`config.mk`:
```
export PLATFORM = ihp-sg13g2
export DESIGN_NAME = muldiv_unit
export DESIGN_NICKNAME = d
export VERILOG_FILES = /design/src/rtl/muldiv_pkg.sv /design/src/rtl/muldiv_absneg.sv /design/src/rtl/muldiv_unit.sv
export SDC_FILE = /design/constraint.sdc
export NUM_CORES = 1
export LEC_CHECK = 0
export BUFFER_PORTS_ARGS = -buffer_cell sg13g2_buf_2
export CORE_MARGIN = 25
export CORE_UTILIZATION = 50
export CTS_CLUSTER_DIAMETER = 100
export CTS_CLUSTER_SIZE = 7
export DETAILED_ROUTE_END_ITERATION = 10
export GPL_ROUTABILITY_DRIVEN = 1
export PLACE_DENSITY = 0.68
export SLEW_MARGIN = 20
export SYNTH_ARGS = -nofsm -noshare
export SYNTH_HDL_FRONTEND = slang
export SYNTH_HIERARCHICAL = 1
export SYNTH_SLANG_ARGS = --single-unit
```
`constraint.sdc`:
```
create_clock -name clk -period 6.6 [get_ports clk]
set_input_delay 0.99 -clock clk [delete_from_list [all_inputs] [get_ports clk]]
set_output_delay 0.99 -clock clk [all_outputs]
set_load 0.005 [all_outputs]
```
`src/rtl/muldiv_pkg.sv`:
```
// Shared encodings and constants for the iterative multiply/divide unit.
package muldiv_pkg;

    localparam int          ITER    = 32;
    localparam logic [31:0] DIV0_LO = 32'hFFFF_FFFF;

    typedef enum logic [1:0] {
        OP_MULT  = 2'b00,
        OP_MULTU = 2'b01,
        OP_DIV   = 2'b10,
        OP_DIVU  = 2'b11
    } op_e;

    typedef enum logic [1:0] {
        ST_IDLE = 2'b00,
        ST_RUN  = 2'b01,
        ST_FIX  = 2'b10,
        ST_DONE = 2'b11
    } state_e;

    // Odd encodings (MULTU, DIVU) are the unsigned variants.
    function automatic logic op_is_signed(input logic [1:0] op);
        return ~op[0];
    endfunction

    function automatic logic op_is_div(input logic [1:0] op);
        return op[1];
    endfunction

endpackage

```
`src/rtl/muldiv_absneg.sv`:
```
// Combinational conditional two's-complement negate, used for operand
// magnitudes and for the final sign correction of results.
module muldiv_absneg #(
    parameter int WIDTH = 32
) (
    input  logic             en,
    input  logic [WIDTH-1:0] in_val,
    output logic [WIDTH-1:0] out_val
);

    always_comb begin
        out_val = en ? (~in_val + WIDTH'(1)) : in_val;
    end

endmodule

```
`src/rtl/muldiv_unit.sv`:
```
// Iterative 32-bit MULT/MULTU/DIV/DIVU unit producing {HI,LO}.
// Optional single-cycle multiply enabled by defining MULDIV_FAST_MULT_EN.
module muldiv_unit
    import muldiv_pkg::*;
(
    input  logic        clk,
    input  logic        rst_n,
    input  logic        start,
    input  logic [1:0]  op,
    input  logic [31:0] a,
    input  logic [31:0] b,
    input  logic        flush,
    output logic        busy,
    output logic        stall,
    output logic        done,
    output logic [63:0] result
);

    state_e      state_q,   state_d;
    logic [4:0]  cnt_q,     cnt_d;
    logic        is_div_q,  is_div_d;
    logic        neg_res_q, neg_res_d;
    logic        neg_rem_q, neg_rem_d;
    logic        div0_q,    div0_d;
    logic [31:0] opnd_q,    opnd_d;
    logic [63:0] acc_q,     acc_d;
    logic [63:0] result_q,  result_d;
    logic        busy_q,    busy_d;
    logic        done_q,    done_d;

    logic        sign_a, sign_b;
    logic [31:0] abs_a, abs_b;
    logic        idle_or_done;

    assign idle_or_done = (state_q == ST_IDLE) || (state_q == ST_DONE);
    assign sign_a       = op_is_signed(op) & a[31];
    assign sign_b       = op_is_signed(op) & b[31];

    muldiv_absneg #(.WIDTH(32)) u_abs_a (.en(sign_a), .in_val(a), .out_val(abs_a));
    muldiv_absneg #(.WIDTH(32)) u_abs_b (.en(sign_b), .in_val(b), .out_val(abs_b));

    // Multiply step: conditional add into the high half, then shift right.
    // acc holds {partial_product_hi, remaining_multiplier_bits}.
    logic [32:0] mul_sum;
    logic [63:0] mul_next;
    assign mul_sum  = {1'b0, acc_q[63:32]} + (acc_q[0] ? {1'b0, opnd_q} : 33'd0);
    assign mul_next = {mul_sum, acc_q[31:1]};

    // Restoring divide step: acc holds {remainder, dividend/quotient bits}.
    logic [32:0] div_shift, div_diff;
    logic [63:0] div_next;
    assign div_shift = {acc_q[63:32], acc_q[31]};
    assign div_diff  = div_shift - {1'b0, opnd_q};
    assign div_next  = div_diff[32] ? {div_shift[31:0], acc_q[30:0], 1'b0}
                                    : {div_diff[31:0],  acc_q[30:0], 1'b1};

    // Product sign fix source: the single-cycle multiplier in the start
    // cycle, otherwise the iterated accumulator.
    logic [63:0] prod_src, prod_fixed;
    logic        prod_neg;
`ifdef MULDIV_FAST_MULT_EN
    assign prod_src = idle_or_done ? ({32'd0, abs_a} * {32'd0, abs_b}) : acc_q;
    assign prod_neg = idle_or_done ? (sign_a ^ sign_b) : neg_res_q;
`else
    assign prod_src = acc_q;
    assign prod_neg = neg_res_q;
`endif

    logic [31:0] quot_fixed, rem_fixed;
    muldiv_absneg #(.WIDTH(64)) u_fix_prod (.en(prod_neg),  .in_val(prod_src),     .out_val(prod_fixed));
    muldiv_absneg #(.WIDTH(32)) u_fix_quot (.en(neg_res_q), .in_val(acc_q[31:0]),  .out_val(quot_fixed));
    // Divide-by-zero leaves |a| in the remainder, so this restores HI = a.
    muldiv_absneg #(.WIDTH(32)) u_fix_rem  (.en(neg_rem_q), .in_val(acc_q[63:32]), .out_val(rem_fixed));

    always_comb begin
        // NOTE: every _d defaults to its _q first so no path leaves a latch.
        state_d   = state_q;
        cnt_d     = cnt_q;
        is_div_d  = is_div_q;
        neg_res_d = neg_res_q;
        neg_rem_d = neg_rem_q;
        div0_d    = div0_q;
        opnd_d    = opnd_q;
        acc_d     = acc_q;
        result_d  = result_q;
        busy_d    = busy_q;
        done_d    = done_q;

        case (state_q)
            ST_IDLE, ST_DONE: begin
                if (flush) begin
                    state_d = ST_IDLE;
                    done_d  = 1'b0;
                end else if (start) begin
                    is_div_d  = op_is_div(op);
                    neg_res_d = sign_a ^ sign_b;
                    neg_rem_d = sign_a;
                    div0_d    = (b == 32'd0);
                    opnd_d    = op_is_div(op) ? abs_b : abs_a;
                    acc_d     = {32'd0, op_is_div(op) ? abs_a : abs_b};
                    cnt_d     = 5'd0;
                    state_d   = ST_RUN;
                    busy_d    = 1'b1;
                    done_d    = 1'b0;
`ifdef MULDIV_FAST_MULT_EN
                    if (!op_is_div(op)) begin
                        state_d  = ST_DONE;
                        busy_d   = 1'b0;
                        done_d   = 1'b1;
                        result_d = prod_fixed;
                    end
`endif
                end
            end
            ST_RUN: begin
                if (flush) begin
                    state_d = ST_IDLE;
                    busy_d  = 1'b0;
                end else begin
                    acc_d = is_div_q ? div_next : mul_next;
                    cnt_d = cnt_q + 5'd1;
                    if (cnt_q == 5'(ITER - 1)) begin
                        state_d = ST_FIX;
                    end
                end
            end
            ST_FIX: begin
                if (flush) begin
                    state_d = ST_IDLE;
                    busy_d  = 1'b0;
                end else begin
                    if (is_div_q) begin
                        result_d = {rem_fixed, div0_q ? DIV0_LO : quot_fixed};
                    end else begin
                        result_d = prod_fixed;
                    end
                    state_d = ST_DONE;
                    busy_d  = 1'b0;
                    done_d  = 1'b1;
                end
            end
            default: begin
                state_d = ST_IDLE;
                busy_d  = 1'b0;
                done_d  = 1'b0;
            end
        endcase
    end

    // NOTE: sequential state uses non-blocking assignments only.
    always_ff @(posedge clk or negedge rst_n) begin
        if (!rst_n) begin
            state_q   <= ST_IDLE;
            cnt_q     <= 5'd0;
            is_div_q  <= 1'b0;
            neg_res_q <= 1'b0;
            neg_rem_q <= 1'b0;
            div0_q    <= 1'b0;
            opnd_q    <= 32'd0;
            acc_q     <= 64'd0;
            result_q  <= 64'd0;
            busy_q    <= 1'b0;
            done_q    <= 1'b0;
        end else begin
            state_q   <= state_d;
            cnt_q     <= cnt_d;
            is_div_q  <= is_div_d;
            neg_res_q <= neg_res_d;
            neg_rem_q <= neg_rem_d;
            div0_q    <= div0_d;
            opnd_q    <= opnd_d;
            acc_q     <= acc_d;
            result_q  <= result_d;
            busy_q    <= busy_d;
            done_q    <= done_d;
        end
    end

    assign busy   = busy_q;
    assign done   = done_q;
    assign result = result_q;
    assign stall  = busy_q | (start & idle_or_done);

endmodule

```
### Word level (Yosys, flattened, before mapping)

Index checks and enable logic that the tools add are counted.

| storage, ports and cells | value |
|---|---|
| flip-flop bits (word level) | 173 |
| output and inout port bits | 67 |
| logic and storage cells | 88 |
| input bits | 70 |

| operators by class | value |
|---|---|
| reduce and logical (&&, ||, !) cells | 12 |
| bitwise logic cells | 12 |
| mux-type cells | 34 |
| equality and inequality tests | 11 |
| add/sub/neg operators | 8 |

Operators by type and width:

| kind | number |
|---|---|
| $mux 64 | 7 |
| $mux 32 | 8 |
| $add 32x1->32 const B | 4 |
| $not 32->32 | 4 |
| $pmux 64 s2 | 1 |
| $add 64x1->64 const B | 1 |
| $not 64->64 | 1 |
| $add 32x32->33 | 1 |
| $sub 33x32->33 | 1 |
| $logic_not 32->1 | 1 |
| $mux 5 | 3 |
| $mux 2 | 5 |
| $ne 2x2->1 const B | 5 |
| $pmux 5 s2 | 1 |
| $reduce_and 3->1 | 3 |
| $mux 1 | 6 |
| $ne 3x3->1 const B | 2 |
| $pmux 2 s3 | 1 |
| $add 5x1->5 const B | 1 |
| $eq 5x5->1 const B | 1 |
| $eq 2x2->1 const B | 2 |
| $reduce_and 2->1 | 2 |
| $reduce_and 4->1 | 1 |
| $reduce_bool 2->1 | 2 |
| 10 further kinds | 13 |

### Depth between registers and ports, before layout

Gate-level depths: netlist (run 1).

| depth | value |
|---|---|
| depth in word-level cells | 7 |
| gate-level depth with buffers | 23 |
| mapped depth without buffers | 15 |

### By module

The synthesis (run 1) kept the hierarchy.

By module, submodules not included:

| module | instances | seq. area each (um2) | area an instance (um2) | cells each |
|---|---|---|---|---|
| muldiv_unit | 1 | 8475.1 | 24797.4 | 1897 |
| muldiv_absneg at u_abs_a ... | 4 | 0.0 | 1103.2 | 98 |
| muldiv_absneg at u_fix_prod | 1 | 0.0 | 2534.7 | 228 |

### Worst setup path after synthesis (run 1)

No wires, ideal clock.

| timing | value |
|---|---|
| path kind | register -> register |
| from | register acc_q[33] |
| to | register acc_q[41] |
| data required time | 6479 ps |
| slack | 3980 ps |
| clock period less this slack | 2620 ps |
| library setup time | 121 ps |
| path buffers | 7 |
| stages on the path, launching flop included | 23 |
| data arrival time | 2500 ps |
| path through | dfrbpq_1 -> buf_4 -> nor2b_2 -> nor2_1 -> or3_1 -> a221oi_1 -> o21ai_1 -> nand3_1 -> nand3_1 -> buf_4 -> a21o_1 -> buf_4 -> or2_1 -> buf_4 -> a21oi_2 -> a221oi_1 -> buf_4 -> nor4_1 -> nor4_2 -> buf_8 -> buf_8 -> or4_1 -> nand3_1 |

| on the way | value |
|---|---|
| longest elaborated chain between the ends | 5 |
| elaborated cells between the ends (all ways) | 6 |
| those cells by class | add/sub: 2; mux: 4 |

Ends and longest elaborated chain:

| item | RTL line | RTL |
|---|---|---|
| from (decl) | muldiv_unit.sv:26 | `logic [63:0] acc_q, acc_d;` |
| from (signal assigned) | muldiv_unit.sv:160 | `acc_q <= 64'd0;` |
| from (signal assigned) | muldiv_unit.sv:172 | `acc_q <= acc_d;` |
| $sub 33x32->33 | muldiv_unit.sv:53 | `assign div_diff = div_shift - {1'b0, opnd_q};` |
| $mux 64 | muldiv_unit.sv:54 | `assign div_next = div_diff[32] ? {div_shift[31:0], acc_q[30:0], 1'b0}` |
| $mux 64 * | muldiv_unit.sv:120 | `acc_d = is_div_q ? div_next : mul_next;` |
| $mux 64 * | muldiv_unit.sv:116 | `if (flush) begin` |
| $pmux 64 s2 * | muldiv_unit.sv:89 | `case (state_q)` |

Every way passes the cells marked *; elsewhere a longest branch is shown, timed or not. The select of a mux whose other input is x is not followed.
A chain may end at the register's enable or synchronous reset.

### Worst setup path in the final report (run 1)

| timing | value |
|---|---|
| from | register opnd_q[13] |
| to | register acc_q[44] |

| on the way | value |
|---|---|
| longest elaborated chain between the ends | 5 |
| elaborated cells between the ends (all ways) | 7 |
| those cells by class | add/sub: 2; mux: 5 |

Ends and longest elaborated chain:

| item | RTL line | RTL |
|---|---|---|
| from (decl) | muldiv_unit.sv:25 | `logic [31:0] opnd_q, opnd_d;` |
| from (signal assigned) | muldiv_unit.sv:171 | `opnd_q <= opnd_d;` |
| $sub 33x32->33 or $mux 32 (tied branches) | muldiv_unit.sv:53, muldiv_unit.sv:46 |  |
| $mux 64 or $add 32x32->33 (tied branches) | muldiv_unit.sv:54, muldiv_unit.sv:46 |  |
| $mux 64 * | muldiv_unit.sv:120 |  |
| $mux 64 * | muldiv_unit.sv:116 |  |
| $pmux 64 s2 * | muldiv_unit.sv:89 |  |

Marks and branches as above.

==> results of run 1 <==
==> final cells by class <==
| cell class | count | area, sq um | share of cell area [%] |
|---|---|---|---|
| sequential | 173 | 8480 | 24.5 |
| multi-input combinational | 2040 | 20800 | 60.3 |
| clock buffer | 49 | 1500 | 4.35 |
| inverter | 64 | 348 | 1.01 |
| clock inverter | 13 | 70.8 | 0.205 |
| timing repair buffer | 425 | 3330 | 9.64 |
==> cell usage in the layout (no fill, tap or decap) <==
cell type and instances:
nor4_2 16, a21oi_1 129, mux2_1 53, a21oi_2 1, or3_2 4, or4_1 48
buf_8 33, o21ai_1 432, a21o_1 21, buf_2 136, nand2_1 349, nand2b_1 73
nor3_2 5, buf_16 16, or4_2 4, a221oi_1 31, xor2_1 23, nor2_1 122
nand2b_2 1, nor2b_2 1, a22oi_1 49, nand4_1 24, nor2b_1 42, buf_1 289
or2_1 73, or3_1 32, inv_1 77, dfrbpq_1 173, nand3_1 106, and4_1 2
xnor2_1 252, nor4_1 28, nor3_1 38, and2_1 64, nand3b_1 5, and3_1 12
==> power by group <==
| part | internal (mW) | total, mW | switching (mW) |
|---|---|---|---|
| registers | 1.59 | 1.71 | 0.118 |
| logic | 0.602 | 1.52 | 0.922 |
| clock network | 0.726 | 1.10 | 0.369 |
==> flip-flops by register name, indices dropped and copies added (netlist names), 2 cells and up <==
register	flops
state_q	2
opnd_q	32
cnt_q	5
result	64
acc_q	64
==> worst max-delay path, delay by kind of cell, from the launching register on <==
family / cells / cell delay [ns]
buf+inv: 4 / 0.72
compound gates: 4 / 0.65
flops: 1 / 0.21
simple gates: 11 / 1.88
==> cells by family (layout without fill, tap and decap cells) <==
group,after synthesis,in the layout,synth area share [%]
buffers and inverters,304,551,7.74
XOR/XNOR,275,275,12.6
AND/OR/NAND/NOR,1049,1049,29.9
multiplexers,53,53,3.03
flip-flops,173,173,26.7
AO/OA/AOI/OAI,663,663,20.0
==> per-layer routing <==
metal   vias to the layer above  share of wire, %  GRT usage [%]
Metal1                     9255                 -              -
Metal2                     8713                48           26.8
Metal3                      705                45           18.0
Metal4                        9               6.0          0.421
Metal5                        -             0.093              0
==> how the worst min path moves through the flow <==
stage                                      start                     end  slack, ns  depth (start not counted)
final                     result[47]$_DFFE_PN0P_  result[47]$_DFFE_PN0P_       0.28                          2
after global routing       result[0]$_DFFE_PN0P_   result[0]$_DFFE_PN0P_       0.29                          2
after CTS                 result[24]$_DFFE_PN0P_  result[24]$_DFFE_PN0P_       0.28                          2
after detailed placement  result[24]$_DFFE_PN0P_  result[24]$_DFFE_PN0P_       0.28                          2
after global placement    result[32]$_DFFE_PN0P_  result[32]$_DFFE_PN0P_       0.27                          2
after floorplan            result[0]$_DFFE_PN0P_   result[0]$_DFFE_PN0P_       0.27                          2
==> run_results.csv, run 1 <==
group,metric,value,unit
grt,track_usage,11.1,%
place,dpl.cell_count,2702,
cts,clockRootBuffer,"buf_8",
cts,post_cts_resized,0,
logic_synthesis,synth_common_cells,"o21ai_1 (432), nand2_1 (349), xnor2_1 (252)",
cts,tritoncts,"built",
finish,final_util,55.0,%
grt,grt_pass1_wl,120000,um
logic_synthesis,synth_seq_cells,173,
cts,clock_sinks,173,
critical_path,cp-endpoint,"acc_q[44]$_DFFE_PN0P_",
routing,wl_metal2,37700,um
sta,hold_viol_final,0,
outcome,violations,"fanout limit",
die,fp.dieH,302,um
place,placed_area,33000,sq um
grt,overflow,0,
die,ioPinCount,137,
critical_path,cp-start-kind,"register",
die,start_util,50.6,%
finish,drive_gt1_share,7.85,%
grt,antenna_found_initial,0,
die,nWellTaps,0,
place,place_hpwl,63400,um
grt,grt_max_degree,17,
logic_synthesis,yosysSeqAreaShare,26.7,%
critical_path,crit_arrival,3.87,ns
logic_synthesis,netlist_area,31700,sq um
finish,antenna_cells,0,
sta,worstMarginPinSlew,0.536,ns
cts,cts_setup_buffers,0,
worst_hold_path,hp-class,"register to register",
power,power,4.33,mW
cts,ctsHtreeMaxLevel,5,
finish,fin_area,34500,sq um
outcome,status,"finished with violations",
power,peakVddDrop,2.71,mV
logic_synthesis,synth_most_common_cell,"o21ai_1",
sta,setup-violations-final,0,
run,drv_cap,0,
cts,cts_hold_buf,0,
die,core-area,62700,sq um
critical_path,path_class,"register to register",
sta,hold_ws,0.279,ns
finish,n_fill_cell,3685,
finish,nNetsFinal,2823,
finish,area_delta_synth_final,8.81,%
critical_path,ff2ff_path_depth,19,
routing,antenna_left,0,
critical_path,critical_path.max_stage_delay,0.28,ns
logic_synthesis,ys_types,36,
routing,metal4_length,4670,um
critical_path,worstPathCellList,"buf_1 > nor2b_1 > nor4_2 > nand4_1 > a221oi_1 > o21ai_1 > nand3_1 > nand3_1 > nand4_1 > nand4_1 > a21oi_2 > a221oi_1 > nor4_1 > nor4_2 > buf_1 > buf_1 > buf_1 > or4_1 > nand3_1",
logic_synthesis,syn_avg_cell_area,12.6,sq um
logic_synthesis,synth_area_leaders,"dfrbpq_1 (27%), o21ai_1 (12%), xnor2_1 (12%)",
routing,viasPerCell,6.76,
power,power_density,125,nW/um^2
critical_path,r2r-end,"acc_q[44]$_DFFE_PN0P_",
die,die_area,91200,sq um
cts,clk_pin_slew_worst_paths,0.03,ns
sta,finalWorstPathRequiredPeriod,3.61,ns
routing,first_pass_iters,5,
critical_path,cp-end-kind,"register",
sta,tns,0,ns
critical_path,cpMostUsedCell,"buf_1",
routing,wl_metal3,35400,um
routing,routedWlPerCell,28.2,um
critical_path,worstReg2RegStart,"opnd_q[13]$_DFFE_PN0P_",
critical_path,startpoint,"opnd_q[13]$_DFFE_PN0P_",
sta,drv_fanout,1,
routing,drcViolationCount,0,
logic_synthesis,yosys.area.top_type_share,26.7,%
sta,drv_slew,0,
cts,clock_path_buffers,3,
routing,routed_wl,77800,um
die,fp-row-count,66,
die,die_w,302,um
grt,grt_pass1_vias,17693,
cts,clock_latency,0.39,ns
sta,setup_ws,2.99,ns
place,post-place-ws,3.06,ns
power,p_leak,1930,nW
sta,max_freq,277,MHz
routing,first_iter_violations,1441,
sta,slew_headroom,78.6,%
critical_path,cp_max_fo,8,
logic_synthesis,synth-main-ff-cell,"dfrbpq_1",
critical_path,cp_slowest_cell,"nand4_1",
critical_path,cp.required,6.86,ns
sta,period_share,54.7,%
place,place.gp.congestion,0.555,
logic_synthesis,yosysWarnings,8,
logic_synthesis,synth_nets,2587,
cts,cts-buffers-inserted,49,
sta,rsz0062_at_grt,"no",
sta,skew,0.0153,ns
critical_path,r2r_setup_slack,2.99,ns
routing,vias,18682,
place,portBuffers,136,
finish,instances_no_fill,2764,
logic_synthesis,synthCells,2517,
logic_synthesis,yosysTopAreaCell,"dfrbpq_1",
(Power assumes the default switching activity.)
==> run 2, diff against run 1 <==
--- a/config.mk
+++ b/config.mk
@@ -5,6 +5,7 @@
 export SDC_FILE = /design/constraint.sdc
 export NUM_CORES = 1
 export LEC_CHECK = 0
+export ABC_AREA = 1
 export BUFFER_PORTS_ARGS = -buffer_cell sg13g2_buf_2
 export CORE_MARGIN = 25
 export CORE_UTILIZATION = 50
@@ -12,7 +13,7 @@
 export CTS_CLUSTER_SIZE = 7
 export DETAILED_ROUTE_END_ITERATION = 10
 export GPL_ROUTABILITY_DRIVEN = 1
-export PLACE_DENSITY = 0.68
+export PLACE_DENSITY = 0.71
 export SLEW_MARGIN = 20
 export SYNTH_ARGS = -nofsm -noshare
 export SYNTH_HDL_FRONTEND = slang
==> constraint.sdc (replaced) <==
create_clock -name clk -period 3.22 [get_ports clk]
set_input_delay 0.483 -clock clk [delete_from_list [all_inputs] [get_ports clk]]
set_output_delay 0.483 -clock clk [all_outputs]
set_load 0.005 [all_outputs]
==> run_results.csv, run 2 <==
group,metric,value,unit
routing,metal4_length,4990,um
logic_synthesis,synth_area_leaders,"dfrbpq_1 (29%), o21ai_1 (11%), xnor2_1 (9.4%)",
logic_synthesis,synth_compound_area_share,20.1,%
logic_synthesis,synth-xor-area-share,10.1,%
die,fp-row-count,63,
finish,register_area,8490,sq um
logic_synthesis,synth_common_cells,"o21ai_1 (358), nand2_1 (350), inv_1 (269)",
worst_hold_path,hp-class,"register to register",
critical_path,crit_arrival,3.77,ns
sta,slew_headroom,85.9,%
logic_synthesis,synth-simple-area-share,30.8,%
die,fp.dieH,293,um
logic_synthesis,synth_nets,2579,
finish,layout_commonest_cell,"buf_1",
sta,finalWorstPathRequiredPeriod,3.51,ns
cts,clk_pin_slew_worst_paths,0.03,ns
sta,skew,0.0101,ns
critical_path,cp_slowest_cell,"dfrbpq_2",
grt,grt_pass1_vias,17316,
cts,clock_latency,0.38,ns
place,post-place-ws,-0.0555,ns
place,place.gp.congestion,0.528,
cts,ctsHtreeMaxLevel,5,
die,die_w,293,um
logic_synthesis,netlist_area,29600,sq um
power,p_leak,1630,nW
sta,setup_ws,-0.291,ns
logic_synthesis,yosys.area.top_type_share,28.6,%
sta,period_share,109,%
cts,cts_hold_buf,0,
outcome,status,"finished with violations",
sta,tns,-3.53,ns
finish,fin_area,34500,sq um
routing,viasPerCell,6.14,
place,dpl.cell_count,2840,
routing,vias,18400,
routing,first_iter_violations,1340,
die,nWellTaps,0,
finish,drive_gt1_share,14.3,%
die,die_area,86000,sq um
logic_synthesis,yosysTopAreaCell,"dfrbpq_1",
logic_synthesis,syn_avg_cell_area,11.8,sq um
cts,clock_path_buffers,3,
grt,antenna_found_initial,0,
logic_synthesis,synthMuxAreaShare,0.184,%
finish,area_delta_synth_final,16.5,%
cts,tritoncts,"built",
critical_path,cpMostUsedCell,"buf_1",
finish,final_cell_mix,"buf_1 (395), o21ai_1 (358), nand2_1 (310)",
routing,routed_wl,75200,um
sta,max_freq,285,MHz
finish,instances_no_fill,2995,
power,pwr-share-seq,31.6,%
routing,first_pass_iters,5,
critical_path,cp-end-kind,"register",
cts,clock_sinks,173,
critical_path,critical_path.max_stage_delay,0.21,ns
power,p_int,9.07,mW
finish,nNetsFinal,3054,
place,placed_area,31900,sq um
routing,routedWlPerCell,25.1,um
place,place_hpwl,60000,um
place,portBuffers,136,
grt,grt_max_degree,17,
grt,track_usage,11.1,%
logic_synthesis,synth_most_common_cell,"o21ai_1",
sta,hold_viol_final,0,
logic_synthesis,yosysWarnings,8,
cts,cts-buffers-inserted,49,
power,clockPowerShare,14.5,%
sta,drv_slew,0,
logic_synthesis,synth-main-ff-cell,"dfrbpq_1",
critical_path,cp.required,3.48,ns
sta,setup-violations-final,32,
critical_path,cp-start-kind,"register",
power,power,15.5,mW
power,power_density,450,nW/um^2
critical_path,path_class,"register to register",
cts,clockRootBuffer,"buf_8",
routing,drcViolationCount,0,
run,drv_cap,0,
outcome,violations,"fanout limit, setup timing",
logic_synthesis,ys_types,37,
logic_synthesis,synth_seq_cells,173,
sta,worstMarginPinSlew,0.354,ns
logic_synthesis,yosysSeqAreaShare,28.6,%
finish,multi_input_area,18300,sq um
power,p_switching,6.44,mW
logic_synthesis,synth_comb_area_leader,"simple AND/OR/NAND/NOR gates",
power,peakVddDrop,21.6,mV
routing,wl_metal2,35700,um
die,core-area,57800,sq um
power,swShare,41.5,%
grt,overflow,0,
sta,drv_fanout,1,
power,pwr-share-comb,54.0,%
finish,n_fill_cell,3331,
logic_synthesis,synthCells,2509,
grt,grt_pass1_wl,113000,um
finish,antenna_cells,0,
die,ioPinCount,137,
sta,rsz0062_at_grt,"yes",
die,start_util,51.2,%
routing,wl_metal3,34500,um
critical_path,cp_max_fo,4,
routing,antenna_left,0,
[run 2: changes by cell type in the layout (fill, tap and decap cells not counted), sizes merged, moves of 74 or more]
| cell | change |
|---|---|
| o21ai | -74 |
| nor2 | +96 |
| inv | +235 |
| a21oi | +118 |
| buf | +125 |
| nand2 | +107 |
[run 2: metrics by stage]
stage               utilization [%]  hold WS [ns]
floorplan                         -         0.267
global placement               55.1         0.277
detailed placement             55.1         0.282
CTS                            58.1         0.291
global route                   59.6         0.300
finish                         59.6         0.286
[run 2: repair_timing]
item                       4_1_cts  5_1_grt
resized for setup                8       64
setup buffers                    8       89
setup endpoints to repair       30       53
pin swaps                        1       21
[run 2: layout make-up]
type,instances,share of cell area [%]
multi-input combinational,1911,53.0
inverter,299,4.95
clock inverter,13,0.205
clock buffer,49,4.36
timing repair buffer,550,12.9
sequential,173,24.6
[run 2: path summary, 6_finish.rpt]
check | start | endpoint | slack (ns) | depth (start not counted)
min in group asynchronous | rst_n | opnd_q[27]$_DFFE_PN0P_ | 0.41 | 1
max | acc_q[32]$_DFFE_PN0P_ | acc_q[48]$_DFFE_PN0P_ | -0.29 | 46
max in group asynchronous | rst_n | acc_q[36]$_DFFE_PN0P_ | 1.99 | 4
min reg2reg | result[8]$_DFFE_PN0P_ | result[8]$_DFFE_PN0P_ | 0.29 | 2
max reg2reg | acc_q[32]$_DFFE_PN0P_ | acc_q[48]$_DFFE_PN0P_ | -0.29 | 46
min | result[8]$_DFFE_PN0P_ | result[8]$_DFFE_PN0P_ | 0.29 | 2
[run 2: kinds of logic after synthesis]
logic type             Yosys count
XOR/XNOR                       206
multiplexers                     3
AND/OR/NAND/NOR               1058
buffers and inverters          425
flip-flops                     173
AO/OA/AOI/OAI                  644
[run 2: power by group through the flow]
stage          registers [mW]  clock network (mW)  logic (mW)
2_1_floorplan            4.76                   0        5.55
3_3_place_gp             4.88                   0        7.41
3_5_place_dp             4.91                   0        7.57
4_1_cts                  4.89                2.26        7.70
5_1_grt                  5.00                2.36        9.22
6_report                 4.90                2.25        8.37
[run 2: critical path, delay by kind of cell (launching register included)]
kind,cells,cell delay (ns)
AND/OR/NAND/NOR,22,1.49
AO/OA/AOI/OAI,2,0.16
flip-flops,1,0.21
buffers and inverters,22,1.53
[run 2: routing by layer]
layer | share of wire, % | global-route usage, % | up-vias
Metal1 | - | - | 9271
Metal2 | 48 | 25.8 | 8364
Metal3 | 46 | 18.6 | 759
Metal4 | 6.6 | 0.612 | 6
Metal5 | 0.027 | 0 | -
==> run 3, diff against run 2 <==
--- a/config.mk
+++ b/config.mk
@@ -5,7 +5,6 @@
 export SDC_FILE = /design/constraint.sdc
 export NUM_CORES = 1
 export LEC_CHECK = 0
-export ABC_AREA = 1
 export BUFFER_PORTS_ARGS = -buffer_cell sg13g2_buf_2
 export CORE_MARGIN = 25
 export CORE_UTILIZATION = 50
@@ -13,7 +12,7 @@
 export CTS_CLUSTER_SIZE = 7
 export DETAILED_ROUTE_END_ITERATION = 10
 export GPL_ROUTABILITY_DRIVEN = 1
-export PLACE_DENSITY = 0.71
+export PLACE_DENSITY = 0.68
 export SLEW_MARGIN = 20
 export SYNTH_ARGS = -nofsm -noshare
 export SYNTH_HDL_FRONTEND = slang
==> constraint.sdc (replaced) <==
create_clock -name clk -period 4.2 [get_ports clk]
set_input_delay 0.63 -clock clk [delete_from_list [all_inputs] [get_ports clk]]
set_output_delay 0.63 -clock clk [all_outputs]
set_load 0.005 [all_outputs]
==> run_results.csv, run 3 (synthesized netlist as in run 1, its figures left out) <==
group,metric,value,unit
outcome,status,"finished with violations",
outcome,violations,"fanout limit",
die,start_util,50.6,%
critical_path,cp_slowest_cell,"nor4_2",
place,post-place-ws,0.850,ns
worst_hold_path,min_path_cells,2,
cts,clock_sinks,173,
place,dpl.cell_count,2709,
finish,n_fill_cell,3674,
critical_path,path_buf_inv,3,
critical_path,cp_max_fo,8,
critical_path,r2r_setup_slack,0.81,ns
cts,post_cts_resized,0,
die,nWellTaps,0,
sta,rsz0062_at_grt,"no",
finish,area_delta_synth_final,8.97,%
finish,instances_no_fill,2771,
die,fp.dieH,302,um
finish,fin_area,34600,sq um
finish,final_cell_mix,"o21ai_1 (432), nand2_1 (349), buf_1 (296)",
cts,cts-buffers-inserted,49,
die,core-area,62700,sq um
critical_path,crit_cells,18,
cts,clock_latency,0.39,ns
worst_hold_path,hp-class,"register to register",
grt,grt_max_degree,17,
power,power_density,198,nW/um^2
sta,drv_fanout,1,
cts,cts_hold_buf,0,
place,place.gp.congestion,0.529,
sta,setup_ws,0.809,ns
grt,track_usage,11.2,%
routing,viasPerCell,6.73,
sta,slew_headroom,76.7,%
routing,antenna_left,0,
sta,finalWorstPathRequiredPeriod,3.39,ns
cts,clk_pin_slew_worst_paths,0.03,ns
critical_path,cp-end-kind,"register",
finish,layout_commonest_cell,"o21ai_1",
routing,routed_wl,78700,um
grt,overflow,0,
routing,routedWlPerCell,28.4,um
die,die_w,302,um
grt,grt_pass1_vias,17951,
critical_path,ff2ff_path_depth,18,
critical_path,path_class,"register to register",
routing,drcViolationCount,0,
sta,max_freq,295,MHz
critical_path,cp.required,4.46,ns
place,place_hpwl,63500,um
finish,antenna_cells,0,
die,fp-row-count,66,
place,portBuffers,136,
finish,drive_gt1_share,7.83,%
routing,first_iter_violations,1504,
critical_path,critical_path.max_stage_delay,0.39,ns
critical_path,cp-start-kind,"register",
critical_path,crit_arrival,3.65,ns
critical_path,crit_family,"simple AND/OR/NAND/NOR gates",
run,drv_cap,0,
critical_path,worstPathCellList,"buf_1 > nor2b_1 > nor4_2 > nand4_1 > a221oi_1 > o21ai_1 > nand3_1 > nand3_1 > a21o_1 > or2_1 > a221oi_1 > or4_1 > a221oi_1 > nor4_2 > buf_1 > buf_1 > nand4_1 > nand4_1",
sta,drv_slew,0,
sta,hold_viol_final,0,
sta,skew,0.0134,ns
cts,tritoncts,"built",
die,die_area,91200,sq um
grt,antenna_found_initial,0,
sta,setup-violations-final,0,
finish,nNetsFinal,2830,
power,p_leak,1920,nW
sta,worstMarginPinSlew,0.584,ns
routing,first_pass_iters,5,
grt,grt_pass1_wl,121000,um
place,placed_area,33000,sq um
die,ioPinCount,137,
routing,vias,18651,
power,peakVddDrop,6.32,mV
cts,clockRootBuffer,"buf_8",
cts,clock_path_buffers,3,
cts,cts_setup_buffers,0,
sta,tns,0,ns
cts,ctsHtreeMaxLevel,5,
sta,period_share,80.7,%
## run 3: path summary, 6_finish.rpt
kind | from | to
worst max register to register | opnd_q[5]$_DFFE_PN0P_ | acc_q[34]$_DFFE_PN0P_
worst min register to register | result[13]$_DFFE_PN0P_ | result[13]$_DFFE_PN0P_
worst max-delay path | opnd_q[5]$_DFFE_PN0P_ | acc_q[34]$_DFFE_PN0P_
max in group asynchronous | rst_n | result[16]$_DFFE_PN0P_
worst min-delay path | result[13]$_DFFE_PN0P_ | result[13]$_DFFE_PN0P_
min in group asynchronous | rst_n | acc_q[62]$_DFFE_PN0P_
## run 3: worst register-to-register path: stages (launching register included)
cell and delay [ns]:
dfrbpq_1 0.21, buf_1 0.16, nor2b_1 0.12, nor4_2 0.17, nand4_1 0.18, a221oi_1 0.24, o21ai_1 0.10, nand3_1 0.08
nand3_1 0.22, a21o_1 0.21, or2_1 0.16, a221oi_1 0.17, or4_1 0.15, a221oi_1 0.12, nor4_2 0.39, buf_1 0.21
buf_1 0.17, nand4_1 0.13, nand4_1 0.08
## run 3: layout make-up
class	instances	area (sq um)	share of cell area, %
Sequential cell	173	8480	24.5
Multi-Input combinational cell	2040	20800	60.2
Inverter	64	348	1.01
Clock buffer	49	1500	4.35
Clock inverter	13	70.8	0.205
Timing Repair Buffer	432	3380	9.78
## run 3: layer usage
metal	vias to the layer above	GRT usage, %	routed length, um
Metal5	-	0	106
Metal4	16	0.308	4480
Metal3	736	18.3	36100
Metal2	8637	27.0	38000
Metal1	9262	-	-
## run 3: power by group
group	internal (mW)	switching, mW
clock	1.14	0.595
combinational	0.948	1.46
sequential	2.50	0.182
## run 3: metrics by stage
| step | utilization (%) | power, mW | hold slack [ns] |
|---|---|---|---|
| 2_1_floorplan | - | 4.45 | 0.270 |
| 3_3_place_gp | 52.6 | 5.01 | 0.272 |
| 3_5_place_dp | 52.6 | 5.07 | 0.275 |
| 4_1_cts | 55.1 | 6.81 | 0.282 |
| 5_1_grt | 55.1 | 7.20 | 0.292 |
| 6_report | 55.1 | 6.84 | 0.277 |
